<file path="config.mk">
export PLATFORM = asap7
export DESIGN_NAME = rocketcpu_wb_interconnect_flat
export DESIGN_NICKNAME = d
export VERILOG_FILES = /design/src/rtl/rocketcpu_wb_interconnect_if.sv /design/src/rtl/rocketcpu_wb_interconnect.sv /design/src/flat_wrapper.sv
export SDC_FILE = /design/constraint.sdc
export NUM_CORES = 1
export LEC_CHECK = 0
export BUFFER_PORTS_ARGS = -buffer_cell BUFx2_ASAP7_75t_R
export CAP_MARGIN = 20
export CORE_AREA = 1 1 15.8 16
export CORNER = WC
export CTS_CLUSTER_DIAMETER = 20
export DETAILED_ROUTE_END_ITERATION = 16
export DIE_AREA = 0 0 16.8 17
export PLACE_DENSITY = 0.75
export REMOVE_ABC_BUFFERS = 1
export SLEW_MARGIN = 20
export SYNTH_ARGS = -nofsm -noshare
export SYNTH_HDL_FRONTEND = slang
export SYNTH_SLANG_ARGS = --single-unit
export TNS_END_PERCENT = 1
</file>
<file path="constraint.sdc">
# times in ps, capacitances in fF
create_clock -name i_wb_clk -period 1320 [get_ports i_wb_clk]
set_input_delay 132 -clock i_wb_clk [delete_from_list [all_inputs] [get_ports i_wb_clk]]
set_output_delay 132 -clock i_wb_clk [all_outputs]
set_load 2 [all_outputs]
</file>
<file path="src/rtl/rocketcpu_wb_interconnect_if.sv">
// Wishbone bus bundle between the master port and the N-slave fabric.
// Signal names are from the interconnect's point of view (i_ = into the interconnect).
interface rocketcpu_wb_interconnect_if #(
    parameter int unsigned NUM_SLAVES = 8
);
    logic [31:0]              i_wb_adr;
    logic [31:0]              i_wb_dat;
    logic [3:0]               i_wb_sel;
    logic                     i_wb_we;
    logic                     i_wb_cyc;
    logic [31:0]              o_wb_rdt;
    logic                     o_wb_ack;
    logic                     o_wb_err;
    logic [NUM_SLAVES-1:0]    o_s_cyc;
    logic [31:0]              o_s_adr;
    logic [31:0]              o_s_dat;
    logic [3:0]               o_s_sel;
    logic                     o_s_we;
    logic [NUM_SLAVES*32-1:0] i_s_rdt;
    logic [NUM_SLAVES-1:0]    i_s_ack;

    modport slave (
        input  i_wb_adr, i_wb_dat, i_wb_sel, i_wb_we, i_wb_cyc,
        output o_wb_rdt, o_wb_ack, o_wb_err,
        output o_s_cyc, o_s_adr, o_s_dat, o_s_sel, o_s_we,
        input  i_s_rdt, i_s_ack
    );

    modport master (
        output i_wb_adr, i_wb_dat, i_wb_sel, i_wb_we, i_wb_cyc,
        input  o_wb_rdt, o_wb_ack, o_wb_err,
        input  o_s_cyc, o_s_adr, o_s_dat, o_s_sel, o_s_we,
        output i_s_rdt, i_s_ack
    );
endinterface

</file>
<file path="src/rtl/rocketcpu_wb_interconnect.sv">
// Wishbone 1-to-N interconnect: table decode, registered response, bus error and timeout.
// Optional error interrupt enabled by defining WB_INTERCONNECT_ERR_IRQ_EN.
module rocketcpu_wb_interconnect #(
    parameter int unsigned              NUM_SLAVES = 8,
    parameter logic [NUM_SLAVES*32-1:0] SLAVE_BASE = '0,
    parameter logic [NUM_SLAVES*32-1:0] SLAVE_MASK = '0,
    parameter logic [NUM_SLAVES-1:0]    AUTO_ACK   = '0,
    parameter int unsigned              TIMEOUT    = 255
) (
    input  logic                              i_wb_clk,
    input  logic                              reset_n,
    rocketcpu_wb_interconnect_if.slave        bus,
`ifdef WB_INTERCONNECT_ERR_IRQ_EN
    output logic                              o_err_irq,
    input  logic                              i_err_clr,
`endif
    output logic [31:0]                       o_err_adr,
    output logic [15:0]                       o_err_count
);

    typedef enum logic [1:0] {StIdle, StBusy, StErr, StDone} state_e;

    state_e                r_state, w_state_d;
    logic [NUM_SLAVES-1:0] r_sel, w_sel_d;
    logic [15:0]           r_cnt, w_cnt_d;
    logic [31:0]           r_rdt, w_rdt_d;
    logic                  r_ack, w_ack_d;
    logic                  r_err, w_err_d;
    logic [31:0]           r_err_adr, w_err_adr_d;
    logic [15:0]           r_err_count, w_err_count_d;

    logic [NUM_SLAVES-1:0] w_hit, w_dec, w_s_cyc;
    logic [31:0]           w_sel_rdt;
    logic                  w_resp;

    // Lowest-index hit wins: isolate the least significant set bit.
    always_comb begin
        w_hit = '0;
        for (int i = 0; i < int'(NUM_SLAVES); i++) begin
            w_hit[i] = (bus.i_wb_adr & SLAVE_MASK[32*i +: 32]) == SLAVE_BASE[32*i +: 32];
        end
        w_dec = w_hit & (~w_hit + NUM_SLAVES'(1));
    end

    always_comb begin
        w_sel_rdt = '0;
        for (int i = 0; i < int'(NUM_SLAVES); i++) begin
            if (r_sel[i]) w_sel_rdt = bus.i_s_rdt[32*i +: 32];
        end
    end

    assign w_resp = |(r_sel & (bus.i_s_ack | AUTO_ACK));

    always_comb begin
        w_state_d     = r_state;
        w_sel_d       = r_sel;
        w_cnt_d       = r_cnt;
        w_rdt_d       = r_rdt;
        w_ack_d       = 1'b0;
        w_err_d       = 1'b0;
        w_err_adr_d   = r_err_adr;
        w_err_count_d = r_err_count;
        w_s_cyc       = '0;
        case (r_state)
            StIdle: begin
                if (bus.i_wb_cyc) begin
                    if (|w_dec) begin
                        w_sel_d   = w_dec;
                        w_cnt_d   = '0;
                        w_state_d = StBusy;
                    end else begin
                        w_state_d = StErr;
                    end
                end
            end
            StBusy: begin
                if (!bus.i_wb_cyc) begin
                    w_state_d = StIdle;
                end else begin
                    w_s_cyc = r_sel;
                    w_cnt_d = r_cnt + 16'd1;
                    if (w_resp) begin
                        w_rdt_d   = w_sel_rdt;
                        w_ack_d   = 1'b1;
                        w_state_d = StDone;
                    end else if (r_cnt == 16'(TIMEOUT - 1)) begin
                        w_state_d = StErr;
                    end
                end
            end
            StErr: begin
                w_ack_d       = 1'b1;
                w_err_d       = 1'b1;
                w_rdt_d       = '0;
                w_err_adr_d   = bus.i_wb_adr;
                w_err_count_d = (r_err_count == 16'hFFFF) ? r_err_count : r_err_count + 16'd1;
                w_state_d     = StDone;
            end
            StDone:  w_state_d = StIdle;
            default: w_state_d = StIdle;
        endcase
    end

    always_ff @(posedge i_wb_clk or negedge reset_n) begin
        if (!reset_n) begin
            r_state     <= StIdle;
            r_sel       <= '0;
            r_cnt       <= '0;
            r_rdt       <= '0;
            r_ack       <= 1'b0;
            r_err       <= 1'b0;
            r_err_adr   <= '0;
            r_err_count <= '0;
        end else begin
            r_state     <= w_state_d;
            r_sel       <= w_sel_d;
            r_cnt       <= w_cnt_d;
            r_rdt       <= w_rdt_d;
            r_ack       <= w_ack_d;
            r_err       <= w_err_d;
            r_err_adr   <= w_err_adr_d;
            r_err_count <= w_err_count_d;
        end
    end

`ifdef WB_INTERCONNECT_ERR_IRQ_EN
    logic r_irq;

    // Error set has priority over a clear in the same cycle.
    always_ff @(posedge i_wb_clk or negedge reset_n) begin
        if (!reset_n) begin
            r_irq <= 1'b0;
        end else if (r_err) begin
            r_irq <= 1'b1;
        end else if (i_err_clr) begin
            r_irq <= 1'b0;
        end
    end

    assign o_err_irq = r_irq | r_err;
`endif

    assign bus.o_s_adr  = bus.i_wb_adr;
    assign bus.o_s_dat  = bus.i_wb_dat;
    assign bus.o_s_sel  = bus.i_wb_sel;
    assign bus.o_s_we   = bus.i_wb_we;
    assign bus.o_s_cyc  = w_s_cyc;
    assign bus.o_wb_rdt = r_rdt;
    assign bus.o_wb_ack = r_ack;
    assign bus.o_wb_err = r_err;
    assign o_err_adr    = r_err_adr;
    assign o_err_count  = r_err_count;

endmodule

</file>
<file path="src/flat_wrapper.sv">
// flat-port wrapper written by rule: the top's interface ports become plain ports
module rocketcpu_wb_interconnect_flat 
#(
    parameter int unsigned              NUM_SLAVES = 8,
    parameter logic [NUM_SLAVES*32-1:0] SLAVE_BASE = '0,
    parameter logic [NUM_SLAVES*32-1:0] SLAVE_MASK = '0,
    parameter logic [NUM_SLAVES-1:0]    AUTO_ACK   = '0,
    parameter int unsigned              TIMEOUT    = 255
)
  (i_wb_clk, reset_n, o_err_adr, o_err_count, bus_i_wb_adr, bus_i_wb_dat, bus_i_wb_sel, bus_i_wb_we, bus_i_wb_cyc, bus_o_wb_rdt, bus_o_wb_ack, bus_o_wb_err, bus_o_s_cyc, bus_o_s_adr, bus_o_s_dat, bus_o_s_sel, bus_o_s_we, bus_i_s_rdt, bus_i_s_ack);
  rocketcpu_wb_interconnect_if #(.NUM_SLAVES(NUM_SLAVES)) bus_i ();
  input  logic i_wb_clk;
  input  logic reset_n;
  output logic [31:0] o_err_adr;
  output logic [15:0] o_err_count;
  input wire logic [$bits(bus_i.i_wb_adr)-1:0] bus_i_wb_adr;
  input wire logic [$bits(bus_i.i_wb_dat)-1:0] bus_i_wb_dat;
  input wire logic [$bits(bus_i.i_wb_sel)-1:0] bus_i_wb_sel;
  input wire logic [$bits(bus_i.i_wb_we)-1:0] bus_i_wb_we;
  input wire logic [$bits(bus_i.i_wb_cyc)-1:0] bus_i_wb_cyc;
  output wire logic [$bits(bus_i.o_wb_rdt)-1:0] bus_o_wb_rdt;
  output wire logic [$bits(bus_i.o_wb_ack)-1:0] bus_o_wb_ack;
  output wire logic [$bits(bus_i.o_wb_err)-1:0] bus_o_wb_err;
  output wire logic [$bits(bus_i.o_s_cyc)-1:0] bus_o_s_cyc;
  output wire logic [$bits(bus_i.o_s_adr)-1:0] bus_o_s_adr;
  output wire logic [$bits(bus_i.o_s_dat)-1:0] bus_o_s_dat;
  output wire logic [$bits(bus_i.o_s_sel)-1:0] bus_o_s_sel;
  output wire logic [$bits(bus_i.o_s_we)-1:0] bus_o_s_we;
  input wire logic [$bits(bus_i.i_s_rdt)-1:0] bus_i_s_rdt;
  input wire logic [$bits(bus_i.i_s_ack)-1:0] bus_i_s_ack;
  assign bus_i.i_wb_adr = bus_i_wb_adr;
  assign bus_i.i_wb_dat = bus_i_wb_dat;
  assign bus_i.i_wb_sel = bus_i_wb_sel;
  assign bus_i.i_wb_we = bus_i_wb_we;
  assign bus_i.i_wb_cyc = bus_i_wb_cyc;
  assign bus_o_wb_rdt = bus_i.o_wb_rdt;
  assign bus_o_wb_ack = bus_i.o_wb_ack;
  assign bus_o_wb_err = bus_i.o_wb_err;
  assign bus_o_s_cyc = bus_i.o_s_cyc;
  assign bus_o_s_adr = bus_i.o_s_adr;
  assign bus_o_s_dat = bus_i.o_s_dat;
  assign bus_o_s_sel = bus_i.o_s_sel;
  assign bus_o_s_we = bus_i.o_s_we;
  assign bus_i.i_s_rdt = bus_i_s_rdt;
  assign bus_i.i_s_ack = bus_i_s_ack;
  rocketcpu_wb_interconnect #(.NUM_SLAVES(NUM_SLAVES), .SLAVE_BASE(SLAVE_BASE), .SLAVE_MASK(SLAVE_MASK), .AUTO_ACK(AUTO_ACK), .TIMEOUT(TIMEOUT)) u_core (.i_wb_clk(i_wb_clk), .reset_n(reset_n), .bus(bus_i), .o_err_adr(o_err_adr), .o_err_count(o_err_count));
endmodule
</file>
-- After elaboration in Yosys (flattened, before gate mapping)
Cells that the tools add are included.
- word-level logic and storage cells: 48
- input port bits: 336
- register bits: 101
- output and inout bits: 159
- muxes and demuxes: 18
- eq/ne operators: 9
- reductions and logical operators: 9
- add/subtract/negate cells: 2
- bitwise operators: 2
- operator list (kind ; count):
    32-bit two-way mux ; 3
    32-bit one-hot mux with 2 select lines ; 1
    16-bit by 1-bit adder with 16-bit output, second input constant ; 2
    16-bit two-way mux ; 2
    16-bit one-hot mux with 2 select lines ; 1
    16-bit equality test, second input constant ; 1
    16-bit by 8-bit equality test with 1-bit output, second input constant ; 1
    1-bit by 8-bit AND with 8-bit output ; 1
    2-bit two-way mux ; 4
    2-bit one-hot mux with 4 select lines ; 1
    8-bit OR reduction ; 1
    2-bit AND reduction ; 3
    3-bit AND reduction ; 2
    1-bit two-way mux ; 5
    2-bit equality test, second input constant ; 2
    2-bit inequality test, second input constant ; 2
    4-bit by 2-bit inequality test with 1-bit output, second input constant ; 1
    2-bit nonzero test ; 2
    2-bit by 1-bit equality test with 1-bit output, second input constant ; 1
    2-bit logical NOT ; 1
    2-bit by 1-bit inequality test with 1-bit output, second input constant ; 1
    1-bit one-hot mux with 2 select lines ; 1
    1-bit inverter ; 1

-- Longest topological paths before layout
Gate-level depths: netlist of the first run.
- depth in word-level cells: 5
- gate-level depth with buffers: 7
- mapped depth without buffers: 5

-- Worst setup path after synthesis of the first run
No wires, ideal clock.
- kind: reg2reg
- start: register u_core.r_err_count[2] (netlist: u_core.o_err_count[2])
- end: register u_core.r_err_count[13] (netlist: u_core.o_err_count[13])
- path buffers: 0
- required time: 1281.9 ps
- stages on the path, launching flop included: 6
- arrival: 457.5 ps
- slack: 824.4 ps
- cells stage by stage: DFFASRHQNx1 > OR5x1 > OR4x1 > OR5x2 > OR4x1 > XNOR2x1
- longest elaborated chain between the ends: 3
- RTL lines (what ; RTL line ; source):
    from (decl) ; rocketcpu_wb_interconnect.sv:30 ; logic [15:0] r_err_count, w_err_count_d;
    from (signal assigned) ; rocketcpu_wb_interconnect.sv:122 ; r_err_count <= w_err_count_d;
    branches (longest 3 deep; another with 16-bit by 1-bit adder with 16-bit output) ; -- ;
Several ways; the timed one is not identified.
A chain may end at the register's enable or synchronous reset.

-- Worst setup path after layout of the first run
- start: register u_core.r_state[1]
- end: register u_core.r_err_count[4] (netlist: u_core.o_err_count[4])
- longest elaborated chain between the ends: 2
- RTL lines (what ; RTL line ; source):
    from (decl) ; rocketcpu_wb_interconnect.sv:23 ; state_e r_state, w_state_d;
    from (signal assigned) ; rocketcpu_wb_interconnect.sv:106 ; r_state <= StIdle;
    from (signal assigned) ; rocketcpu_wb_interconnect.sv:115 ; r_state <= w_state_d;
    2-bit equality test ; rocketcpu_wb_interconnect.sv:64 ; case (r_state)
    2-bit AND reduction (no line) ; -- ;
No other way between the ends.

==> impl_metrics.env, run 1 <==
export IMPL_grt_pass1_wl_mm=2.914
export IMPL_die_area_sq_um=285.6
export IMPL_rsz0062_at_grt="false"
export IMPL_routabilityCongestion=0.5632
export IMPL_n_fill_cell=1085
export IMPL_cts_tree="done"
export IMPL_synth_seq_cells=101
export IMPL_die_y_microns=17
export IMPL_cts_reportedPaths_clkPinSlew_ps=52
export IMPL_syn_inst=538
export IMPL_drt_wl_total_mm=2.020
export IMPL_layout_min_cycle_time_ps=651.2
export IMPL_ios=495
export IMPL_antenna_cells=0
export IMPL_yosysWarnings=1
export IMPL_cts_buffers=9
export IMPL_startpoint_type="flip-flop"
export IMPL_yosysSeqAreaShare=0.5139
export IMPL_critical_path_max_fanout=32
export IMPL_syn_avg_cell_area_sq_um=0.1385
export IMPL_port_buffers=182
export IMPL_clock_path_buffers=2
export IMPL_root_buffer="BUFx4"
export IMPL_grt_usage=0.08351
export IMPL_ir_drop_mv=0.7524
export IMPL_total_power_mw=0.2972
export IMPL_whs_ps=33.03
export IMPL_post_cts_setup_buffer_count=0
export IMPL_switching_share=0.3970
export IMPL_hold_path_class="input port to asynchronous set/reset pin"
export IMPL_crit_top_cell="BUFx2"
export IMPL_seqPwrFrac=0.390
export IMPL_vias_per_cell=6.200
export IMPL_final_max_slew_violation_count=0
export IMPL_outcome="completed"
export IMPL_arrival_ps=725
export IMPL_power_density_nw_per_um2=3244
export IMPL_drc=0
export IMPL_path_cells="INVx1, BUFx2, NAND2x1, INVx2, BUFx2, AND4x1, XNOR2x2"
export IMPL_placed_cell_area_sq_um=89.39
export IMPL_end_kind="flip-flop"
export IMPL_slowest_delay_ps=131
export IMPL_clock_fmax_mhz=1536
export IMPL_globalRouteOverflowTotal=0
export IMPL_drt_iter0_drc=125
export IMPL_core_sq_um=218.9
export IMPL_rows=55
export IMPL_clockPowerShare=0.141
export IMPL_clock_latency_ps=101
export IMPL_setup_viol=0
export IMPL_first_pass_iters=2
export IMPL_tightest_slew_ps=242.4
export IMPL_max_slew_margin=0.2426
export IMPL_via_count=5332
export IMPL_ant_nets=0
export IMPL_cts_resized=0
export IMPL_initial_utilization=0.3403
export IMPL_nets=1081
export IMPL_final_layout_size_suffix_gt1_frac=0.3693
export IMPL_leakage_nw=870.0
export IMPL_design_area_sq_um=91.61
export IMPL_cts_hold_buffers=0
export IMPL_p_int_mw=0.1783
export IMPL_critPathSlowestCell="DFFASRHQNx1"
export IMPL_clock_sinks=101
export IMPL_syn_area_sq_um=74.50
export IMPL_fin_crit_sh=0.4933
export IMPL_tns_ps=0
export IMPL_yosys_cell_types_count=25
export IMPL_cts_htree_levels=3
export IMPL_drv_cap=0
export IMPL_final_core_util=0.4184
export IMPL_grt_max_degree=40
export IMPL_grt_pass1_vias=4851
export IMPL_hold_viol_final=0
export IMPL_fin_worst_skew_ps=8.687
export IMPL_power_switching_mw=0.1180
export IMPL_die_w_microns=16.80
export IMPL_avgRoutedWirePerCell_microns=2.349
export IMPL_required_ps=1394
export IMPL_setup_worst_path_class="flip-flop to flip-flop"
export IMPL_dp_hpwl_mm=1.642
export IMPL_combPwrFrac=0.469
export IMPL_syn2layout_area_growth_pct=22.95
==> worst paths after layout <==
path	to	slack [ps]	depth (start not counted)	from
worst max-delay path	u_core.o_err_count[4]$_DFFE_PN0P_	669	7	u_core.r_state[1]$_DFFE_PN0P_
worst min-delay path	u_core.bus.o_wb_rdt[10]$_DFFE_PN0P_	33	1	reset_n
worst max register to register	u_core.o_err_count[4]$_DFFE_PN0P_	669	7	u_core.r_state[1]$_DFFE_PN0P_
worst min register to register	u_core.r_sel[0]$_DFFE_PN0P_	95	1	u_core.r_sel[0]$_DFFE_PN0P_
max in group asynchronous	u_core.o_err_adr[4]$_DFFE_PN0P_	1084	3	reset_n
min in group i_wb_clk	u_core.bus.o_wb_rdt[30]$_DFFE_PN0P_	56	2	bus_i_s_rdt[30]
==> power groups by stage <==
stage          clock, mW  combinational, mW  sequential, mW
2_1_floorplan          0             0.0972           0.118
3_3_place_gp           0              0.139           0.118
3_5_place_dp           0              0.140           0.118
4_1_cts           0.0426              0.141           0.116
5_1_grt           0.0444              0.147           0.118
6_report          0.0419              0.139           0.116
==> per-stage QoR <==
step	instances	worst slack (ps)
floorplan	543	405.7
global placement	842	680.6
detailed placement	844	674.8
CTS	860	666.2
global route	860	637.4
finish	860	668.8
==> logic make-up after synthesis <==
group / synth area share
other: 0.001174
AO/OA/AOI/OAI: 0.1456
AND/OR/NAND/NOR: 0.1419
flip-flops: 0.5139
XOR/XNOR: 0.04344
buffers and inverters: 0.1540
==> flip-flops by register name (all words and copies together) (netlist names) <==
signal	flops
u_core.r_cnt	16
u_core.r_state	2
u_core.bus.o_wb_err	1
u_core.o_err_count	16
u_core.bus.o_wb_rdt	32
u_core.r_sel	1
u_core.bus.o_wb_ack	1
u_core.o_err_adr	32
==> Yosys cell counts (all sizes together) <==
library cell  count  area, sq um
TIEHI             1      0.04374
AOI21             1       0.1166
DFFASRHQN       101        38.29
OA21             36        3.674
BUF             101        7.363
AO21             34        2.974
OR3              20        1.750
AND3             41        3.587
XOR2              8        1.283
OR4              11        1.123
NAND2            11       0.9623
NOR3              2       0.3208
OR2               5       0.4666
NOR2              5       0.4374
OR5               4       0.4957
AND2              8       0.6998
TIELO             1      0.04374
OAI21            35        4.082
XNOR2            12        1.954
INV              94        4.112
AND4              6       0.6124
AND5              1       0.1166
==> cell type report <==
cell class	instances	area [sq um]	share of cell area
repair buffers	191	14.39	0.1571
inverters	94	4.126	0.04504
tie cells	108	4.724	0.05157
flip-flops and latches	101	38.29	0.4180
well taps	110	3.208	0.03502
clock buffers	9	0.9185	0.01003
multi-input cells	240	24.65	0.2691
clock inverters	7	1.298	0.01417
==> cell usage in the layout (no fill, tap or decap), types with 6 or more instances in the layout <==
master / count
BUFx2: 188
TIELOx1: 7
OAI21x1: 35
XNOR2x2: 10
TIEHIx1: 101
XOR2x2: 8
AND3x1: 41
AO21x1: 34
INVx1: 93
NAND2x1: 11
BUFx4: 10
OR3x1: 20
OA21x2: 36
AND4x1: 6
AND2x2: 8
OR4x1: 11
DFFASRHQNx1: 101
==> worst max-delay path, delay by kind of cell, from the launching register on <==
kind	cells	cell delay, ps
xor gates and xnor gates	1	42
buffers and inverters	4	309
DFF	1	131
and+or+nand+nor	2	128
==> metal layers <==
metal	wire, microns	vias up	global-route usage
M7	0	-	0
M6	0	0	0
M5	331	8	0.07915
M4	414	153	0.08002
M3	672	411	0.1165
M2	601	2819	0.1532
M1	-	1941	-
No activity file was read; power rests on OpenSTA's default activity.
==> inputs of run 2 (changes only) <==
--- a/config.mk
+++ b/config.mk
@@ -7,11 +7,11 @@
 export LEC_CHECK = 0
 export BUFFER_PORTS_ARGS = -buffer_cell BUFx2_ASAP7_75t_R
 export CAP_MARGIN = 20
-export CORE_AREA = 1 1 15.8 16
+export CORE_AREA = 1 1 15.9 16.1
 export CORNER = WC
 export CTS_CLUSTER_DIAMETER = 20
 export DETAILED_ROUTE_END_ITERATION = 16
-export DIE_AREA = 0 0 16.8 17
+export DIE_AREA = 0 0 16.9 17.1
 export PLACE_DENSITY = 0.75
 export REMOVE_ABC_BUFFERS = 1
 export SLEW_MARGIN = 20
==> constraint.sdc (replaced) <==
# times in ps, capacitances in fF
create_clock -name i_wb_clk -period 650 [get_ports i_wb_clk]
set_input_delay 65 -clock i_wb_clk [delete_from_list [all_inputs] [get_ports i_wb_clk]]
set_output_delay 65 -clock i_wb_clk [all_outputs]
set_load 2 [all_outputs]
==> impl_metrics.env, run 2 (synthesis results as in run 1) <==
export IMPL_outcome="completed"
export IMPL_final_layout_size_suffix_gt1_frac=0.4065
export IMPL_syn2layout_area_growth_pct=27.55
export IMPL_setup_worst_path_class="flip-flop to flip-flop"
export IMPL_placed_cell_area_sq_um=89.08
export IMPL_startpoint_type="flip-flop"
export IMPL_worstReg2RegEnd="u_core.o_err_count[13]$_DFFE_PN0P_"
export IMPL_globalRouteOverflowTotal=0
export IMPL_clock_sinks=101
export IMPL_drt_wl_total_mm=2.102
export IMPL_clock_path_buffers=2
export IMPL_layout_min_cycle_time_ps=530.5
export IMPL_final_core_util=0.4309
export IMPL_max_slew_margin=0.4313
export IMPL_clock_fmax_mhz=1885
export IMPL_fin_crit_sh=0.8161
export IMPL_grt_max_degree=67
export IMPL_ios=495
export IMPL_power_density_nw_per_um2=6327
export IMPL_whs_ps=7.071
export IMPL_tns_ps=0
export IMPL_end_kind="flip-flop"
export IMPL_critical_path_max_fanout=6
export IMPL_final_max_slew_violation_count=0
export IMPL_fin_cells=907
export IMPL_cts_htree_levels=3
export IMPL_min_from="bus_i_wb_adr[22]"
export IMPL_ir_drop_mv=1.611
export IMPL_layout_common_cells="BUFx2 (233), DFFASRHQNx1 (101), TIEHIx1 (101)"
export IMPL_port_buffers=182
export IMPL_dp_hpwl_mm=1.663
export IMPL_grt_pass1_vias=5168
export IMPL_hold_path_depth=3
export IMPL_cts_tree="done"
export IMPL_reg2reg_from="u_core.o_err_count[2]$_DFFE_PN0P_"
export IMPL_n_fill_cell=1054
export IMPL_design_area_sq_um=95.03
export IMPL_initial_utilization=0.3379
export IMPL_fin_worst_skew_ps=9.574
export IMPL_cts_reportedPaths_clkPinSlew_ps=52
export IMPL_tightest_slew_ps=182.0
export IMPL_hold_path_class="input port to flip-flop"
export IMPL_arrival_ps=601
export IMPL_required_ps=721
export IMPL_nets=1128
export IMPL_grt_pass1_wl_mm=3.048
export IMPL_rsz0062_at_grt="false"
export IMPL_setup_viol=0
export IMPL_core_sq_um=220.5
export IMPL_drt_iter0_drc=108
export IMPL_ant_nets=0
export IMPL_drv_cap=0
export IMPL_drc=0
export IMPL_avgRoutedWirePerCell_microns=2.318
export IMPL_r2r_setup_slack_ps=120
export IMPL_leakage_nw=915.8
export IMPL_rows=55
export IMPL_final_common_cell="BUFx2"
export IMPL_cts_buffers=9
export IMPL_grt_usage=0.08615
export IMPL_reg2reg_depth=5
export IMPL_die_w_microns=16.90
export IMPL_place_ws_ps=129.7
export IMPL_hold_viol_final=0
export IMPL_clock_latency_ps=101
export IMPL_min_to="u_core.o_err_adr[22]$_DFFE_PN0P_"
export IMPL_setup_slack_ps=119.5
export IMPL_root_buffer="BUFx4"
export IMPL_routabilityCongestion=0.5604
export IMPL_via_count=5545
export IMPL_total_power_mw=0.6012
export IMPL_antenna_cells=0
export IMPL_place_inst=844
export IMPL_vias_per_cell=6.114
export IMPL_die_y_microns=17.10
export IMPL_first_pass_iters=4
export IMPL_die_area_sq_um=289.0
## run 2: cell types whose count changed in the layout (fill, tap and decap cells not counted)
cell	previous run	this run
BUFx2	188	233
INVx6	1	2
CKINVDCx10	1	0
INVx8	2	0
CKINVDCx5p33	0	1
BUFx6f	0	1
BUFx5	0	1
BUFx3	0	1
## run 2: power breakdown
group / switching (mW) / total, mW / internal, mW
sequential: 0.0345 / 0.236 / 0.201
clock: 0.0541 / 0.0806 / 0.0264
combinational: 0.149 / 0.285 / 0.135
total: 0.238 / 0.601 / 0.363
## run 2: critical path: stages, from the launching register on
cell	delay, ps
DFFASRHQNx1	122
OR5x1	89
OR4x1	88
OR5x2	108
OR4x1	72
XNOR2x1	21
## run 2: what timing repair did
item | CTS | global route
hold buffers | 32 | 13
hold endpoints to repair | 32 | 28
resized for setup | 0 | 0
setup buffers | 0 | 0
## run 2: how the worst max path moves through the flow
stage	cells past startpoint	endpoint	startpoint
3_3_place_gp	5	u_core.o_err_count[13]$_DFFE_PN0P_	u_core.o_err_count[2]$_DFFE_PN0P_
5_1_grt	5	u_core.o_err_count[13]$_DFFE_PN0P_	u_core.o_err_count[2]$_DFFE_PN0P_
4_1_cts	5	u_core.o_err_count[13]$_DFFE_PN0P_	u_core.o_err_count[2]$_DFFE_PN0P_
2_1_floorplan	5	u_core.o_err_count[4]$_DFFE_PN0P_	u_core.r_state[1]$_DFFE_PN0P_
3_5_place_dp	5	u_core.o_err_count[13]$_DFFE_PN0P_	u_core.o_err_count[2]$_DFFE_PN0P_
6_report	5	u_core.o_err_count[13]$_DFFE_PN0P_	u_core.o_err_count[2]$_DFFE_PN0P_
## run 2: final cells by class
| type | count | area, sq um | share of cell area |
|---|---|---|---|
| tie cells | 108 | 4.724 | 0.04971 |
| repair buffers | 238 | 17.95 | 0.1889 |
| clock inverters | 6 | 1.094 | 0.01151 |
| flip-flops and latches | 101 | 38.29 | 0.4029 |
| multi-input cells | 240 | 24.65 | 0.2594 |
| well taps | 110 | 3.208 | 0.03375 |
| clock buffers | 10 | 0.9914 | 0.01043 |
| inverters | 94 | 4.126 | 0.04342 |
## run 2: per-layer routing
layer  wire length (microns)  share of wire  global-route usage  up-vias
M7                         0              0                   0        -
M1                         -              -                   -     2034
M2                       634           0.30              0.1564     2962
M5                       355           0.17             0.08946        4
M4                       379           0.18             0.07232      157
M6                         0              0                   0        0
M3                       733           0.35              0.1237      388
